==> src/rtl/spi_master_pkg.sv <==
// Shared types for the multi-device SPI master.
// FSM state encoding and SPI mode constants ({cpol,cpha}).
package spi_master_pkg;

    typedef enum logic [1:0] {
        IDLE,
        SETUP,
        SHIFT,
        HOLD
    } state_t;

    localparam logic [1:0] SPI_MODE0 = 2'b00;
    localparam logic [1:0] SPI_MODE1 = 2'b01;
    localparam logic [1:0] SPI_MODE2 = 2'b10;
    localparam logic [1:0] SPI_MODE3 = 2'b11;

    function automatic int max2(input int a, input int b);
        return (a > b) ? a : b;
    endfunction

endpackage

==> src/rtl/spi_tick_gen.sv <==
// Half-period strobe generator for the SPI master.
// Ports: clk, reset, restart (reload), load (reload value), tick (strobe).
module spi_tick_gen
    import spi_master_pkg::*;
#(
    parameter int DIV_W = 16
) (
    input  logic             clk,
    input  logic             reset,
    input  logic             restart,
    input  logic [DIV_W-1:0] load,
    output logic             tick
);

    logic [DIV_W-1:0] cnt;

    // Reload on restart or on reaching zero, so a tick
    // fires every (load+1) cycles after a restart.
    always_ff @(posedge clk or posedge reset) begin
        if (reset) begin
            cnt <= '0;
        end else if (restart || cnt == '0) begin
            cnt <= load;
        end else begin
            cnt <= cnt - 1'b1;
        end
    end

    assign tick = (cnt == '0) && !restart;

endmodule

==> src/rtl/spi_master_multi.sv <==
// Parametrised SPI master: word width, CPOL/CPHA, SCLK divider, NUM_CS selects.
// Ports: clk/reset, clk_div, cpol, cpha, cs_sel, tx_data, start -> busy, done,
// rx_data; pins sclk, mosi, miso, cs_n (all outputs registered).
module spi_master_multi
    import spi_master_pkg::*;
#(
    parameter int DATA_W   = 32,
    parameter int NUM_CS   = 2,
    parameter int DIV_W    = 16,
    parameter int CS_SETUP = 1,
    parameter int CS_HOLD  = 1
) (
    input  logic                   clk,
    input  logic                   reset,
    input  logic [DIV_W-1:0]       clk_div,
    input  logic                   cpol,
    input  logic                   cpha,
    input  logic [(NUM_CS > 1 ? $clog2(NUM_CS) : 1)-1:0] cs_sel,
    input  logic [DATA_W-1:0]      tx_data,
    input  logic                   start,
    output logic                   busy,
    output logic                   done,
    output logic [DATA_W-1:0]      rx_data,
    output logic                   sclk,
    output logic                   mosi,
    input  logic                   miso,
    output logic [NUM_CS-1:0]      cs_n
);

    localparam int EDGE_W = $clog2(2 * DATA_W + 1);
    localparam int PH_MAX = max2(CS_SETUP, CS_HOLD);
    localparam int PH_W   = $clog2(PH_MAX + 1);

    state_t state_q;
    state_t state_d;

    logic [DATA_W-1:0] tx_sr;
    logic [DATA_W-1:0] rx_sr;
    logic [EDGE_W-1:0] edge_cnt;
    logic [EDGE_W-1:0] edge_n;
    logic [PH_W-1:0]   ph_cnt;
    logic [DIV_W-1:0]  div_q;
    logic              cpol_q;
    logic              cpha_q;
    logic [NUM_CS-1:0] cs_dec;

    logic accept;
    logic tick;
    logic lead;
    logic last_edge;
    logic setup_end;
    logic hold_end;

    assign accept    = (state_q == IDLE) && start;
    assign edge_n    = edge_cnt + 1'b1;
    assign lead      = edge_n[0];
    assign last_edge = (edge_n == EDGE_W'(2 * DATA_W));
    assign setup_end = tick && (ph_cnt == PH_W'(CS_SETUP - 1));
    assign hold_end  = tick && (ph_cnt == PH_W'(CS_HOLD - 1));

    // An out-of-range select leaves every chip select high.
    always_comb begin
        cs_dec = '1;
        for (int i = 0; i < NUM_CS; i++) begin
            if (int'(cs_sel) == i) begin
                cs_dec[i] = 1'b0;
            end
        end
    end

    // The divider value is taken straight from the port on the
    // accept cycle, since div_q only catches it on that edge.
    spi_tick_gen #(
        .DIV_W(DIV_W)
    ) u_tick (
        .clk    (clk),
        .reset  (reset),
        .restart(accept),
        .load   (accept ? clk_div : div_q),
        .tick   (tick)
    );

    always_ff @(posedge clk or posedge reset) begin
        if (reset) begin
            state_q <= IDLE;
        end else begin
            state_q <= state_d;
        end
    end

    always_comb begin
        state_d = state_q;
        unique case (state_q)
            IDLE:  if (start) state_d = SETUP;
            SETUP: if (setup_end) state_d = SHIFT;
            SHIFT: if (tick && last_edge) state_d = HOLD;
            HOLD:  if (hold_end) state_d = IDLE;
            default: state_d = IDLE;
        endcase
    end

    always_ff @(posedge clk or posedge reset) begin
        if (reset) begin
            busy     <= 1'b0;
            done     <= 1'b0;
            rx_data  <= '0;
            sclk     <= 1'b0;
            mosi     <= 1'b0;
            cs_n     <= '1;
            tx_sr    <= '0;
            rx_sr    <= '0;
            edge_cnt <= '0;
            ph_cnt   <= '0;
            div_q    <= '0;
            cpol_q   <= 1'b0;
            cpha_q   <= 1'b0;
        end else begin
            done <= 1'b0;
            unique case (state_q)
                IDLE: begin
                    sclk <= cpol;
                    if (start) begin
                        busy     <= 1'b1;
                        cs_n     <= cs_dec;
                        tx_sr    <= tx_data;
                        div_q    <= clk_div;
                        cpol_q   <= cpol;
                        cpha_q   <= cpha;
                        edge_cnt <= '0;
                        ph_cnt   <= '0;
                        // CPHA=0 needs the MSB on the wire before edge 1.
                        if (!cpha) begin
                            mosi <= tx_data[DATA_W-1];
                        end
                    end
                end
                SETUP: begin
                    if (tick) begin
                        ph_cnt <= setup_end ? '0 : ph_cnt + 1'b1;
                    end
                end
                SHIFT: begin
                    if (tick) begin
                        sclk     <= ~sclk;
                        edge_cnt <= edge_n;
                        if (lead) begin
                            if (cpha_q) begin
                                mosi  <= tx_sr[DATA_W-1];
                                tx_sr <= {tx_sr[DATA_W-2:0], 1'b0};
                            end else begin
                                rx_sr <= {rx_sr[DATA_W-2:0], miso};
                            end
                        end else begin
                            if (cpha_q) begin
                                rx_sr <= {rx_sr[DATA_W-2:0], miso};
                            end else if (!last_edge) begin
                                mosi  <= tx_sr[DATA_W-2];
                                tx_sr <= {tx_sr[DATA_W-2:0], 1'b0};
                            end
                        end
                    end
                end
                HOLD: begin
                    sclk <= cpol_q;
                    if (tick) begin
                        if (hold_end) begin
                            ph_cnt  <= '0;
                            cs_n    <= '1;
                            busy    <= 1'b0;
                            done    <= 1'b1;
                            rx_data <= rx_sr;
                        end else begin
                            ph_cnt <= ph_cnt + 1'b1;
                        end
                    end
                end
                default: ;
            endcase
        end
    end

endmodule
==> config.mk <==
export PLATFORM = ihp-sg13g2
export DESIGN_NAME = spi_master_multi
export DESIGN_NICKNAME = d
export VERILOG_FILES = /design/src/rtl/spi_master_pkg.sv /design/src/rtl/spi_tick_gen.sv /design/src/rtl/spi_master_multi.sv
export SDC_FILE = /design/constraint.sdc
export NUM_CORES = 1
export LEC_CHECK = 0
export ABC_AREA = 1
export BUFFER_PORTS_ARGS = -buffer_cell sg13g2_buf_2
export CAP_MARGIN = 40
export CORE_ASPECT_RATIO = 0.6
export CORE_MARGIN = 25
export CORE_UTILIZATION = 57
export CTS_BUF_LIST = sg13g2_buf_16
export CTS_CLUSTER_SIZE = 4
export DETAILED_ROUTE_END_ITERATION = 16
export PLACE_DENSITY = 0.84
export SETUP_SLACK_MARGIN = 0.15
export SKIP_LAST_GASP = 1
export SYNTH_ARGS = -nofsm -noshare
export SYNTH_HDL_FRONTEND = slang
export SYNTH_SLANG_ARGS = --single-unit
==> constraint.sdc <==
create_clock -name clk -period 3.61 [get_ports clk]
set_input_delay 0.361 -clock clk [delete_from_list [all_inputs] [get_ports clk]]
set_output_delay 0.361 -clock clk [all_outputs]
set_load 0.01 [all_outputs]
======== After elaboration in Yosys (flattened, before gate mapping) ========
Index checks and enable logic that the tools add are counted.
operators by class
  reduce and logical (&&, ||, !) cells .... 24
  equal/unequal tests ..................... 16
  $add $sub $neg .......................... 3
  bitwise gates (word level) .............. 2
  muxes and demuxes ....................... 47
operators by type and width
  cell                     number
  $mux W32                 9
  $pmux W32 S2             1
  $mux W16                 2
  $mux W1                  19
  $logic_not A16 Y1        1
  $ne A2 B2 Y1 const B     8
  $sub A16 B1 Y16 const B  1
  $mux W2                  7
  $mux W7                  2
  $pmux W7 S2              1
  $reduce_and A4 Y1        3
  $ne A3 B3 Y1 const B     3
  $reduce_and A3 Y1        3
  $pmux W2 S4              1
  $reduce_bool A2 Y1       4
  $add A7 B1 Y7 const B    1
  $eq A7 B7 Y1 const B     1
  $reduce_and A7 Y1        1
  $pmux W1 S2              3
  $reduce_and A6 Y1        1
  $eq A2 B2 Y1 const B     2
  $logic_and A1 B1 Y1      4
  $pmux W2 S2              1
  $reduce_and A2 Y1        2
  10 further kinds         11
word-level totals
  bits in registers ....................... 146
  output and inout port bits .............. 38

======== Logic depth before layout (Yosys ltp) ========
Gate-level depths: netlist of the first run.
  depth in word-level cells ............... 8
  gate-level depth with buffers ........... 14
  mapped depth without buffers ............ 12

======== By module ========
Synthesis of the first run repeated with hierarchy kept, for this count alone.
second synthesis, totals
  cells, all modules ...................... 646
  area total of the unflattened synthesis .. 11728.3 µm²
modules (own cells, without submodules)
  module            area each (µm²)  seq. area each (µm²)  instances  cells each
  spi_master_multi  10109.8          6368.5                1          534
  spi_tick_gen      1618.4           783.8                 1          112

======== Worst setup path before layout of the first run ========
No wires, ideal clock.
  path type ............................... flip-flop to flip-flop
  start ................................... reg u_tick.cnt[0]
  end ..................................... reg rx_data[0]
  library setup time ...................... 0.126 ns
  path buffers ............................ 3
  slack ................................... 1.808 ns
  required time ........................... 3.484 ns
  arrival ................................. 1.676 ns
  cell stages (with the launch flop) ...... 13
  path through ............................ dfrbpq_1 > nor2_2 > nand4_1 > nor3_2 > nand4_1 > nor3_2 > nand4_1 > nor3_2 > nand3_1 > buf_2 > buf_8 > buf_8 > o21ai_1
on the way
  cells in the longest elaborated chain, start to end .. 4
RTL lines
  what                             RTL line                 text
  start: declaration               spi_tick_gen.sv:15       logic [DIV_W-1:0] cnt;
  start signal: assignment         spi_tick_gen.sv:23       cnt <= load;
  start signal: assignment         spi_tick_gen.sv:25       cnt <= cnt - 1'b1;
  $logic_not A16 Y1 (*)            spi_tick_gen.sv:29       assign tick = (cnt == '0) && !restart;
  $logic_and A1 B1 Y1 (*)          spi_tick_gen.sv:29
  $logic_and A1 B1 Y1              spi_master_multi.sv:59   assign hold_end = tick && (ph_cnt == PH_W'(CS_HOLD - 1));
  $reduce_and A3 Y1 (no line) (*)  --
  end signal: assignment           spi_master_multi.sv:171  rx_data <= rx_sr;
  end: declaration                 spi_master_multi.sv:23   output logic [DATA_W-1:0] rx_data,
Every way passes the cells marked *; elsewhere a longest branch is shown, timed or not.
A chain may end at the register's enable or synchronous reset.

======== Final worst setup path of the first run ========
  start ................................... reg u_tick.cnt[0]
  end ..................................... reg tx_sr[25]
on the way
  cells in the longest elaborated chain, start to end .. 4
RTL lines
  what                         RTL line                 text
  $logic_not A16 Y1            spi_tick_gen.sv:29
  $logic_and A1 B1 Y1          spi_tick_gen.sv:29
  $ne A2 B2 Y1 (no line)       --
  $reduce_and A6 Y1 (no line)  --
  end signal: assignment       spi_master_multi.sv:125  tx_sr <= tx_data;
  end signal: assignment       spi_master_multi.sv:149  tx_sr <= {tx_sr[DATA_W-2:0], 1'b0};
  end signal: assignment       spi_master_multi.sv:158  tx_sr <= {tx_sr[DATA_W-2:0], 1'b0};
  end: declaration             spi_master_multi.sv:37   logic [DATA_W-1:0] tx_sr;
Every way passes these cells.

==> run_results.csv, run 1 <==
group,metric,value,unit
power,clkPwrFrac,46.5,%
clock_tree,hold_buffers,0,
grt,grt_pass1_vias,5194,
setup_path,worstPathMaxFanout,8,
placed_design,dpl.cell_count,775,
die,core_area,19500,um2
placed_design,place.gp.congestion,0.506,
setup_path,crit_required,3750,ps
setup_path,critPathArrivalTime,2920,ps
sta,drv_fanout,1,
clock_tree,post_cts_resize_count,0,
final_layout,fin_area,14900,um2
sta,period_share,76.8,%
drt,postRouteAntennaNets,0,
clock_tree,cts.clk_slew.worst_paths,20,ps
logic_synthesis,ys_warn_count,1,
min_path,worstHoldPathCells,3,
drt,route.metal3.wl,9130,um
die,dieHeight,161,um
power,p_seq_share,46.8,%
final_layout,fin_util,76.1,%
sta,rsz0062_at_grt,"no",
drt,wire_per_inst,26.8,um
setup_path,r2r-start,"u_tick.cnt[0]",
sta,slew-limit-headroom,85.8,%
placed_design,portBuffers,92,
sta,fin_crit,2770,ps
min_path,hp-start,"miso",
clock_tree,cts_post_setup_buffers_inserted,0,
power,switchingPower,987,uW
logic_synthesis,ys_seq_area_share,61.0,%
die,dieWidth,235,um
power,p_comb_share,6.6,%
setup_path,reg2reg_slack,840,ps
sta,clock.fmax,361,MHz
final_layout,syn_to_final_growth,26.7,%
drt,drtPass1Iterations,6,
logic_synthesis,syn_area,11700,um2
grt,track_usage,8.01,%
outcome,violations,"fanout limit",
logic_synthesis,synth.distinct_cells,25,
sta,setup_tns,0,ps
power,powerDensity,384,nW/um2
clock_tree,cts_tree,"done",
outcome,status,"complete, but fails checks",
sta,drv_slew,0,
logic_synthesis,synth-seq-cells,146,
die,rows,28,
drt,wl_metal2,12900,um
logic_synthesis,synth_nets,708,
clock_tree,numCtsBuffers,49,
final_layout,nFillCells,736,
sta,worst_pin_slew,355,ps
die,start_util,60.1,%
logic_synthesis,yosys-top-cells-area,"dfrbpq_1 (61%), o21ai_1 (12%), nand2_1 (8.0%)",
grt,overflow,0,
die,die_area,37900,um2
final_layout,fin_nets,881,
setup_path,r2r_end,"tx_sr[25]",
die,n_tap_cell,0,
drt,vias,5111,
final_layout,regArea,7150,um2
clock_tree,clock-root-buffer,"buf_16",
power,swShare,17.3,%
final_layout,multi_input_area,3740,um2
logic_synthesis,synth_top_area_share,61.0,%
drt,initialDrtViolationCount,308,
grt,grt_max_degree,17,
logic_synthesis,yosysTopAreaCell,"dfrbpq_1",
grt,grt-busiest-layer,"Metal2",
logic_synthesis,postSynthCellCount,653,
run,drv_cap,0,
power,power.total,5.71,mW
setup_path,critPathKind,"flop to flop",
placed_design,place_area,12600,um2
logic_synthesis,syn_avg_cell_area,17.9,um2
logic_synthesis,synthMostInstantiatedCell,"o21ai_1",
placed_design,dp.final_hpwl,16100,um
drt,wirelength,22500,um
final_layout,fin_cells,838,
drt,viasPerCell,6.10,
grt,antenna_found_initial,0,
min_path,hp-class,"input pin to flop",
grt,grt_use_metal4,0.0692,%
drt,drc,0,
power,p_int,4.72,mW
clock_tree,clockBufferDepth,3,
sta,finalClockSkew,5.53,ps
clock_tree,h-tree-depth,5,
grt,grt_first_pass_wirelength,35300,um
power,ir_worst_vdd,0.00870,V
die,io_pins,93,
min_path,holdPathEnd,"rx_sr[0]",
grt,gr-usage-metal2,21.5,%
logic_synthesis,yosys-top-cells-count,"o21ai_1 (151), dfrbpq_1 (146), nand2_1 (130), inv_1 (61), nand2b_1 (33)",
setup_path,critPathCaptureType,"flop",
logic_synthesis,synth_ff_type,"dfrbpq_1",
sta,setup_viol,0,
drt,dr_wl_metal4,489,um
final_layout,drive_gt1_share,17.9,%
power,leakage,431,nW
setup_path,start_kind,"flop",
clock_tree,clk_latency,280,ps
grt,gr-usage-metal3,11.6,%
setup_path,reg2reg_depth,15,
sta,finalHoldViolations,0,
final_layout,diodes,0,
clock_tree,clock-sinks,146,
[how the worst max path moves through the flow]
stage / start / to / slack (ps) / cells after the start
after floorplan: reset / busy / 550 / 1
after global placement: u_tick.cnt[0] / rx_data[9] / 1170 / 12
after detailed placement: u_tick.cnt[0] / rx_data[15] / 880 / 12
after CTS: u_tick.cnt[0] / rx_data[15] / 860 / 13
after global routing: u_tick.cnt[0] / tx_sr[25] / 550 / 15
final: u_tick.cnt[0] / tx_sr[25] / 840 / 15
[per-stage QoR]
stage	worst slack (ps)	hold slack [ps]
after floorplan	552	262
after global placement	1170	277
after detailed placement	883	279
after CTS	861	240
after global routing	555	242
final	837	260
[cells in the final DEF (no fill, tap or decap), drive strengths merged, types with 2 or more instances in the layout]
cell type | Yosys | layout
dfrbpq | 146 | 146
nor2b | 3 | 3
nand2b | 33 | 33
xor2 | 4 | 4
and2 | 2 | 2
nor3 | 9 | 9
o21ai | 151 | 151
xnor2 | 8 | 8
buf | 38 | 209
nand2 | 132 | 132
nor2 | 16 | 16
nand4 | 5 | 5
mux2 | 19 | 19
nand3 | 13 | 13
inv | 61 | 75
a21oi | 10 | 10
[registers in the layout, summed over array words and instances (netlist names)]
register    flops
rx_data        32
rx_sr          32
tx_sr          32
div_q          16
u_tick.cnt     16
edge_cnt        7
cs_n            2
state_q         2
busy            1
cpha_q          1
cpol_q          1
done            1
mosi            1
ph_cnt          1
sclk            1
[layout make-up]
| cell class | count | area share (%) |
|---|---|---|
| clock inverter | 14 | 0.513 |
| timing repair buffer | 160 | 8.95 |
| sequential | 146 | 48.2 |
| clock buffer | 49 | 15.0 |
| inverter | 61 | 2.24 |
| multi-input combinational | 408 | 25.2 |
[critical path, cell delays in order (launching register included)]
cell and delay (ps):
dfrbpq_1 190, nor2_2 100, nand4_1 280, nor3_2 230
nand3_1 220, nor3_2 120, nand3_1 180, nor3_2 140
nand3_1 210, nand2_2 120, nand2_2 100, buf_1 150
buf_1 160, buf_1 150, buf_1 160, o21ai_1 130
[per-layer routing]
metal	share of wire, %	vias to the layer above
Metal4	2.2	0
Metal5	0	-
Metal1	-	2609
Metal3	41	115
Metal2	57	2387
[power groups by stage]
| stage | sequential [mW] | combinational [mW] | clock [mW] |
|---|---|---|---|
| floorplan | 2.66 | 0.269 | 0 |
| global placement | 2.67 | 0.344 | 0 |
| detailed placement | 2.68 | 0.361 | 0 |
| CTS | 2.67 | 0.376 | 2.67 |
| global route | 2.69 | 0.419 | 2.75 |
| finish | 2.67 | 0.378 | 2.66 |
[kinds of logic after synthesis]
logic type / synth area share [%]
flops: 61.0
buf+inv: 7.07
compound gates: 12.7
simple gates: 14.8
xor+xnor: 1.49
mux: 2.94
Power figures use the tool's default switching activity.
==> run 2, diff against run 1 <==
--- a/config.mk
+++ b/config.mk
@@ -10,11 +10,11 @@
 export CAP_MARGIN = 40
 export CORE_ASPECT_RATIO = 0.6
 export CORE_MARGIN = 25
-export CORE_UTILIZATION = 57
+export CORE_UTILIZATION = 51
 export CTS_BUF_LIST = sg13g2_buf_16
 export CTS_CLUSTER_SIZE = 4
 export DETAILED_ROUTE_END_ITERATION = 16
-export PLACE_DENSITY = 0.84
+export PLACE_DENSITY = 0.79
 export SETUP_SLACK_MARGIN = 0.15
 export SKIP_LAST_GASP = 1
 export SYNTH_ARGS = -nofsm -noshare
==> constraint.sdc (replaced) <==
create_clock -name clk -period 2.25 [get_ports clk]
set_input_delay 0.225 -clock clk [delete_from_list [all_inputs] [get_ports clk]]
set_output_delay 0.225 -clock clk [all_outputs]
set_load 0.01 [all_outputs]
==> run_results.csv, run 2 (synthesized netlist as in run 1, its figures left out) <==
group,metric,value,unit
outcome,status,"complete, but fails checks",
outcome,violations,"fanout limit",
drt,dr_wl_metal4,656,um
clock_tree,clk_latency,280,ps
run,drv_cap,0,
die,core_area,22100,um2
sta,finalClockSkew,5.96,ps
clock_tree,h-tree-depth,5,
power,ir_worst_vdd,0.0185,V
clock_tree,hold_buffers,0,
grt,grt_max_degree,17,
placed_design,portBuffers,92,
drt,wirelength,22600,um
drt,wl_metal2,12600,um
clock_tree,cts_tree,"done",
sta,period_share,88.8,%
sta,slew-limit-headroom,90.2,%
final_layout,diodes,0,
sta,fin_crit,2000,ps
sta,rsz0062_at_grt,"yes",
sta,setup_viol,0,
drt,postRouteAntennaNets,0,
setup_path,critPathArrivalTime,2140,ps
sta,drv_slew,0,
clock_tree,clock-sinks,146,
grt,grt_first_pass_wirelength,34900,um
clock_tree,clock-root-buffer,"buf_16",
setup_path,critPathCaptureType,"flop",
setup_path,worstPathMaxFanout,5,
setup_path,crit_required,2400,ps
min_path,worstHoldPathCells,2,
setup_path,reg2reg_depth,12,
final_layout,final_common_cell,"o21ai_1",
sta,clock.fmax,500,MHz
sta,finalHoldViolations,0,
drt,drc,0,
final_layout,nFillCells,939,
final_layout,regArea,7150,um2
power,power.total,9.17,mW
final_layout,multi_input_area,3750,um2
drt,drtPass1Iterations,4,
die,rows,30,
grt,grt_pass1_vias,5299,
sta,setup_tns,0,ps
drt,wire_per_inst,25.7,um
final_layout,syn_to_final_growth,30.7,%
sta,drv_fanout,1,
sta,worst_pin_slew,245,ps
setup_path,start_kind,"flop",
power,leakage,565,nW
final_layout,drive_gt1_share,20.6,%
drt,vias,5165,
clock_tree,cts.clk_slew.worst_paths,20,ps
grt,antenna_found_initial,0,
die,start_util,53.0,%
final_layout,final_cell_mix,"o21ai_1 (151), dfrbpq_1 (145), nand2_1 (128)",
die,n_tap_cell,0,
die,die_area,41100,um2
final_layout,fin_nets,922,
drt,route.metal3.wl,9390,um
min_path,hp-class,"input pin to flop",
die,io_pins,93,
setup_path,critPathKind,"flop to flop",
final_layout,top_regs,"rx_data: 32 flops, rx_sr: 32 flops, tx_sr: 32 flops",
grt,track_usage,7.15,%
drt,viasPerCell,5.88,
grt,overflow,0,
clock_tree,clockBufferDepth,3,
die,dieWidth,246,um
drt,initialDrtViolationCount,390,
clock_tree,numCtsBuffers,49,
setup_path,reg2reg_slack,250,ps
power,powerDensity,599,nW/um2
die,dieHeight,167,um
placed_design,place.gp.congestion,0.500,
placed_design,dp.final_hpwl,16400,um
run 2: cell type report:
type	count	share of cell area, %
clock inverter	14	0.498
inverter	61	2.18
timing repair buffer	201	11.6
sequential	146	46.7
multi-input combinational	408	24.5
clock buffer	49	14.5
run 2: power breakdown:
part	total (mW)	internal, mW	switching [mW]
Combinational	0.616	0.321	0.295
Clock	4.26	3.17	1.10
Sequential	4.29	4.11	0.176
run 2: timing repair:
item                       4_1_cts  5_1_grt
setup buffers                   15       17
pin swaps                        7       18
setup endpoints to repair       90      112
resized for setup                1       36
hold endpoints to repair         0        0
run 2: final timing paths:
kind | startpoint | endpoint
worst max register to register | u_tick.cnt[0] | rx_data[26]
worst min register to register | rx_sr[26] | rx_sr[26]
max in group asynchronous | reset | rx_sr[12]
worst min-delay path | start | ph_cnt
worst max-delay path | u_tick.cnt[0] | rx_data[26]
min in group asynchronous | reset | tx_sr[18]
run 2: critical path, stage by stage (launching register included):
cell and delay (ps):
dfrbpq_2 190, nor2_2 60, nand4_1 180, nor3_2 150, nand4_1 200, nor3_2 160, nand4_1 180, nor3_2 200
nand3_1 110, buf_4 110, buf_1 110, buf_2 110, o21ai_1 90
run 2: layer usage:
layer,share of wire (%),global-route usage [%],up-vias
Metal5,0,0,-
Metal4,2.9,0.0943,0
Metal3,42,10.8,128
Metal2,56,18.6,2346
Metal1,-,-,2691
run 2: stage by stage:
step	util, %	worst slack (ps)	instance area, um2	cells	hold slack [ps]
2_1_floorplan	-	448	11700	653	262
3_3_place_gp	57.2	205	12600	784	275
3_5_place_dp	57.2	-3.10	12600	784	279
4_1_cts	68.2	149	15100	862	104
5_1_grt	69.3	83.3	15300	879	101
6_report	69.3	252	15300	879	126
==> run 3, diff against run 2 <==
==> constraint.sdc (replaced) <==
create_clock -name clk -period 1.8 [get_ports clk]
set_input_delay 0.18 -clock clk [delete_from_list [all_inputs] [get_ports clk]]
set_output_delay 0.18 -clock clk [all_outputs]
set_load 0.01 [all_outputs]
==> run_results.csv, run 3 (synthesized netlist as in run 1, its figures left out) <==
group,metric,value,unit
setup_path,critPathCaptureType,"flop",
setup_path,reg2reg_depth,18,
sta,period_share,110,%
setup_path,critPathArrivalTime,2140,ps
final_layout,syn_to_final_growth,47.1,%
die,start_util,53.0,%
final_layout,final_cell_mix,"o21ai_1 (151), dfrbpq_1 (143), buf_2 (108)",
min_path,holdPathEnd,"tx_sr[0]",
final_layout,drive_gt1_share,29.3,%
sta,drv_slew,0,
outcome,violations,"fanout limit, setup timing",
final_layout,fin_nets,982,
drt,wl_metal2,15300,um
sta,fin_ws,-183,ps
power,p_int,9.53,mW
power,switchingPower,2.09,mW
power,p_seq_share,46.2,%
sta,setup_viol,125,
sta,rsz0062_at_grt,"yes",
drt,drtPass1Iterations,4,
grt,track_usage,7.72,%
clock_tree,clk_latency,290,ps
die,core_area,22100,um2
grt,antenna_found_initial,0,
final_layout,nFillCells,731,
drt,postRouteAntennaNets,0,
drt,vias,5905,
run,drv_cap,0,
drt,route.metal3.wl,10700,um
drt,dr_wl_metal4,1800,um
setup_path,critPathMostFrequentCell,"buf_1",
placed_design,dp.final_hpwl,16500,um
grt,overflow,0,
clock_tree,cts.clk_slew.worst_paths,20,ps
setup_path,cp_cell_sequence,"nor2_2, nand4_1, nor3_2, buf_1, nand3_1, nor3_2, nand3_1, nor3_2, buf_1, buf_1, buf_1, buf_1, buf_1, buf_1, buf_1, buf_1, buf_1, o21ai_1",
placed_design,portBuffers,92,
sta,finalHoldViolations,0,
setup_path,crit_required,1960,ps
placed_design,place.gp.congestion,0.500,
grt,grt_first_pass_wirelength,37600,um
die,die_area,41100,um2
final_layout,diodes,0,
die,n_tap_cell,0,
min_path,worstHoldPathCells,3,
die,dieHeight,167,um
die,rows,30,
final_layout,fin_area,17200,um2
drt,wire_per_inst,29.6,um
power,powerDensity,674,nW/um2
power,p_comb_share,7.6,%
setup_path,cp_slowest_cell,"dfrbpq_2",
power,leakage,506,nW
drt,initialDrtViolationCount,459,
drt,viasPerCell,6.28,
clock_tree,clockBufferDepth,3,
power,swShare,18.0,%
drt,drc,0,
final_layout,final_common_cell,"o21ai_1",
setup_path,r2r-start,"u_tick.cnt[1]",
power,ir_worst_vdd,0.0240,V
setup_path,worstPathMaxFanout,2,
clock_tree,clock-sinks,146,
clock_tree,numCtsBuffers,49,
die,io_pins,93,
die,dieWidth,246,um
final_layout,top_regs,"rx_data: 32 flops, rx_sr: 32 flops, tx_sr: 32 flops",
setup_path,slowest_delay,180,ps
setup_path,start_kind,"flop",
min_path,hp-class,"input pin to flop",
final_layout,fin_util,78.0,%
setup_path,reg2reg_slack,-180,ps
clock_tree,h-tree-depth,5,
sta,drv_fanout,1,
min_path,hp-start,"tx_data[0]",
sta,fin_crit,1980,ps
placed_design,place_area,13000,um2
outcome,status,"complete, but fails checks",
sta,slew-limit-headroom,83.5,%
drt,wirelength,27800,um
power,clkPwrFrac,46.2,%
grt,grt_max_degree,17,
setup_path,critPathKind,"flop to flop",
sta,clock.fmax,504,MHz
sta,finalClockSkew,6.78,ps
setup_path,r2r_end,"u_tick.cnt[15]",
clock_tree,clock-root-buffer,"buf_16",
sta,worst_pin_slew,413,ps
grt,grt_pass1_vias,5570,
clock_tree,cts_tree,"done",
-- run 3: stage by stage --
step	hold slack [ps]	power, mW	setup TNS (ps)	instances	worst slack, ps
floorplan	262	5.86	0	653	5.84
global placement	276	6.07	0	807	12.7
detailed placement	279	6.12	-1750	807	-68.4
CTS	61.6	11.5	-5840	917	-96.8
global route	65.6	11.9	-31170	940	-328
finish	83.3	11.6	-13860	940	-183
-- run 3: final cells by class --
class / count / area [um2] / share of cell area [%]
Clock buffer: 49 / 2220 / 12.9
Inverter: 61 / 341 / 1.98
Sequential cell: 146 / 7160 / 41.5
Clock inverter: 15 / 81.6 / 0.474
Multi-Input combinational cell: 408 / 3920 / 22.8
Timing Repair Buffer: 261 / 3510 / 20.4
-- run 3: how the worst max path moves through the flow --
| stage | end | depth (start not counted) | start |
|---|---|---|---|
| final | u_tick.cnt[15] | 18 | u_tick.cnt[1] |
| after global routing | edge_cnt[6] | 17 | u_tick.cnt[1] |
| after floorplan | rx_data[0] | 12 | u_tick.cnt[0] |
| after global placement | tx_sr[11] | 13 | u_tick.cnt[3] |
| after CTS | rx_data[20] | 13 | u_tick.cnt[0] |
| after detailed placement | tx_sr[6] | 13 | u_tick.cnt[3] |
-- run 3: per-layer routing --
layer | global-route usage (%) | part of all wire (%) | up-vias
Metal1 | - | - | 2836
Metal2 | 20.4 | 55 | 2797
Metal3 | 11.3 | 39 | 267
Metal4 | 0.230 | 6.5 | 5
Metal5 | 0 | 0.13 | -
-- run 3: power by group through the flow --
stage	sequential (mW)	combinational [mW]	clock, mW
CTS	5.34	0.790	5.37
global placement	5.34	0.723	0
floorplan	5.31	0.548	0
detailed placement	5.36	0.760	0
finish	5.37	0.880	5.37
global route	5.41	0.969	5.54
-- run 3: repair_timing --
action / in CTS / in global routing
gates cloned: 0 / 0
resized for setup: 30 / 147
setup endpoints to repair: 122 / 128
setup buffers: 46 / 23
hold buffers: 0 / 0
pin swaps: 18 / 35
-- run 3: worst max-delay path, delay by kind of cell (launching register included) --
kind | cells | cell delay [ps]
buffers and inverters | 10 | 740
DFF | 1 | 180
AOI/OAI and AO/OA | 1 | 80
and+or+nand+nor | 7 | 850
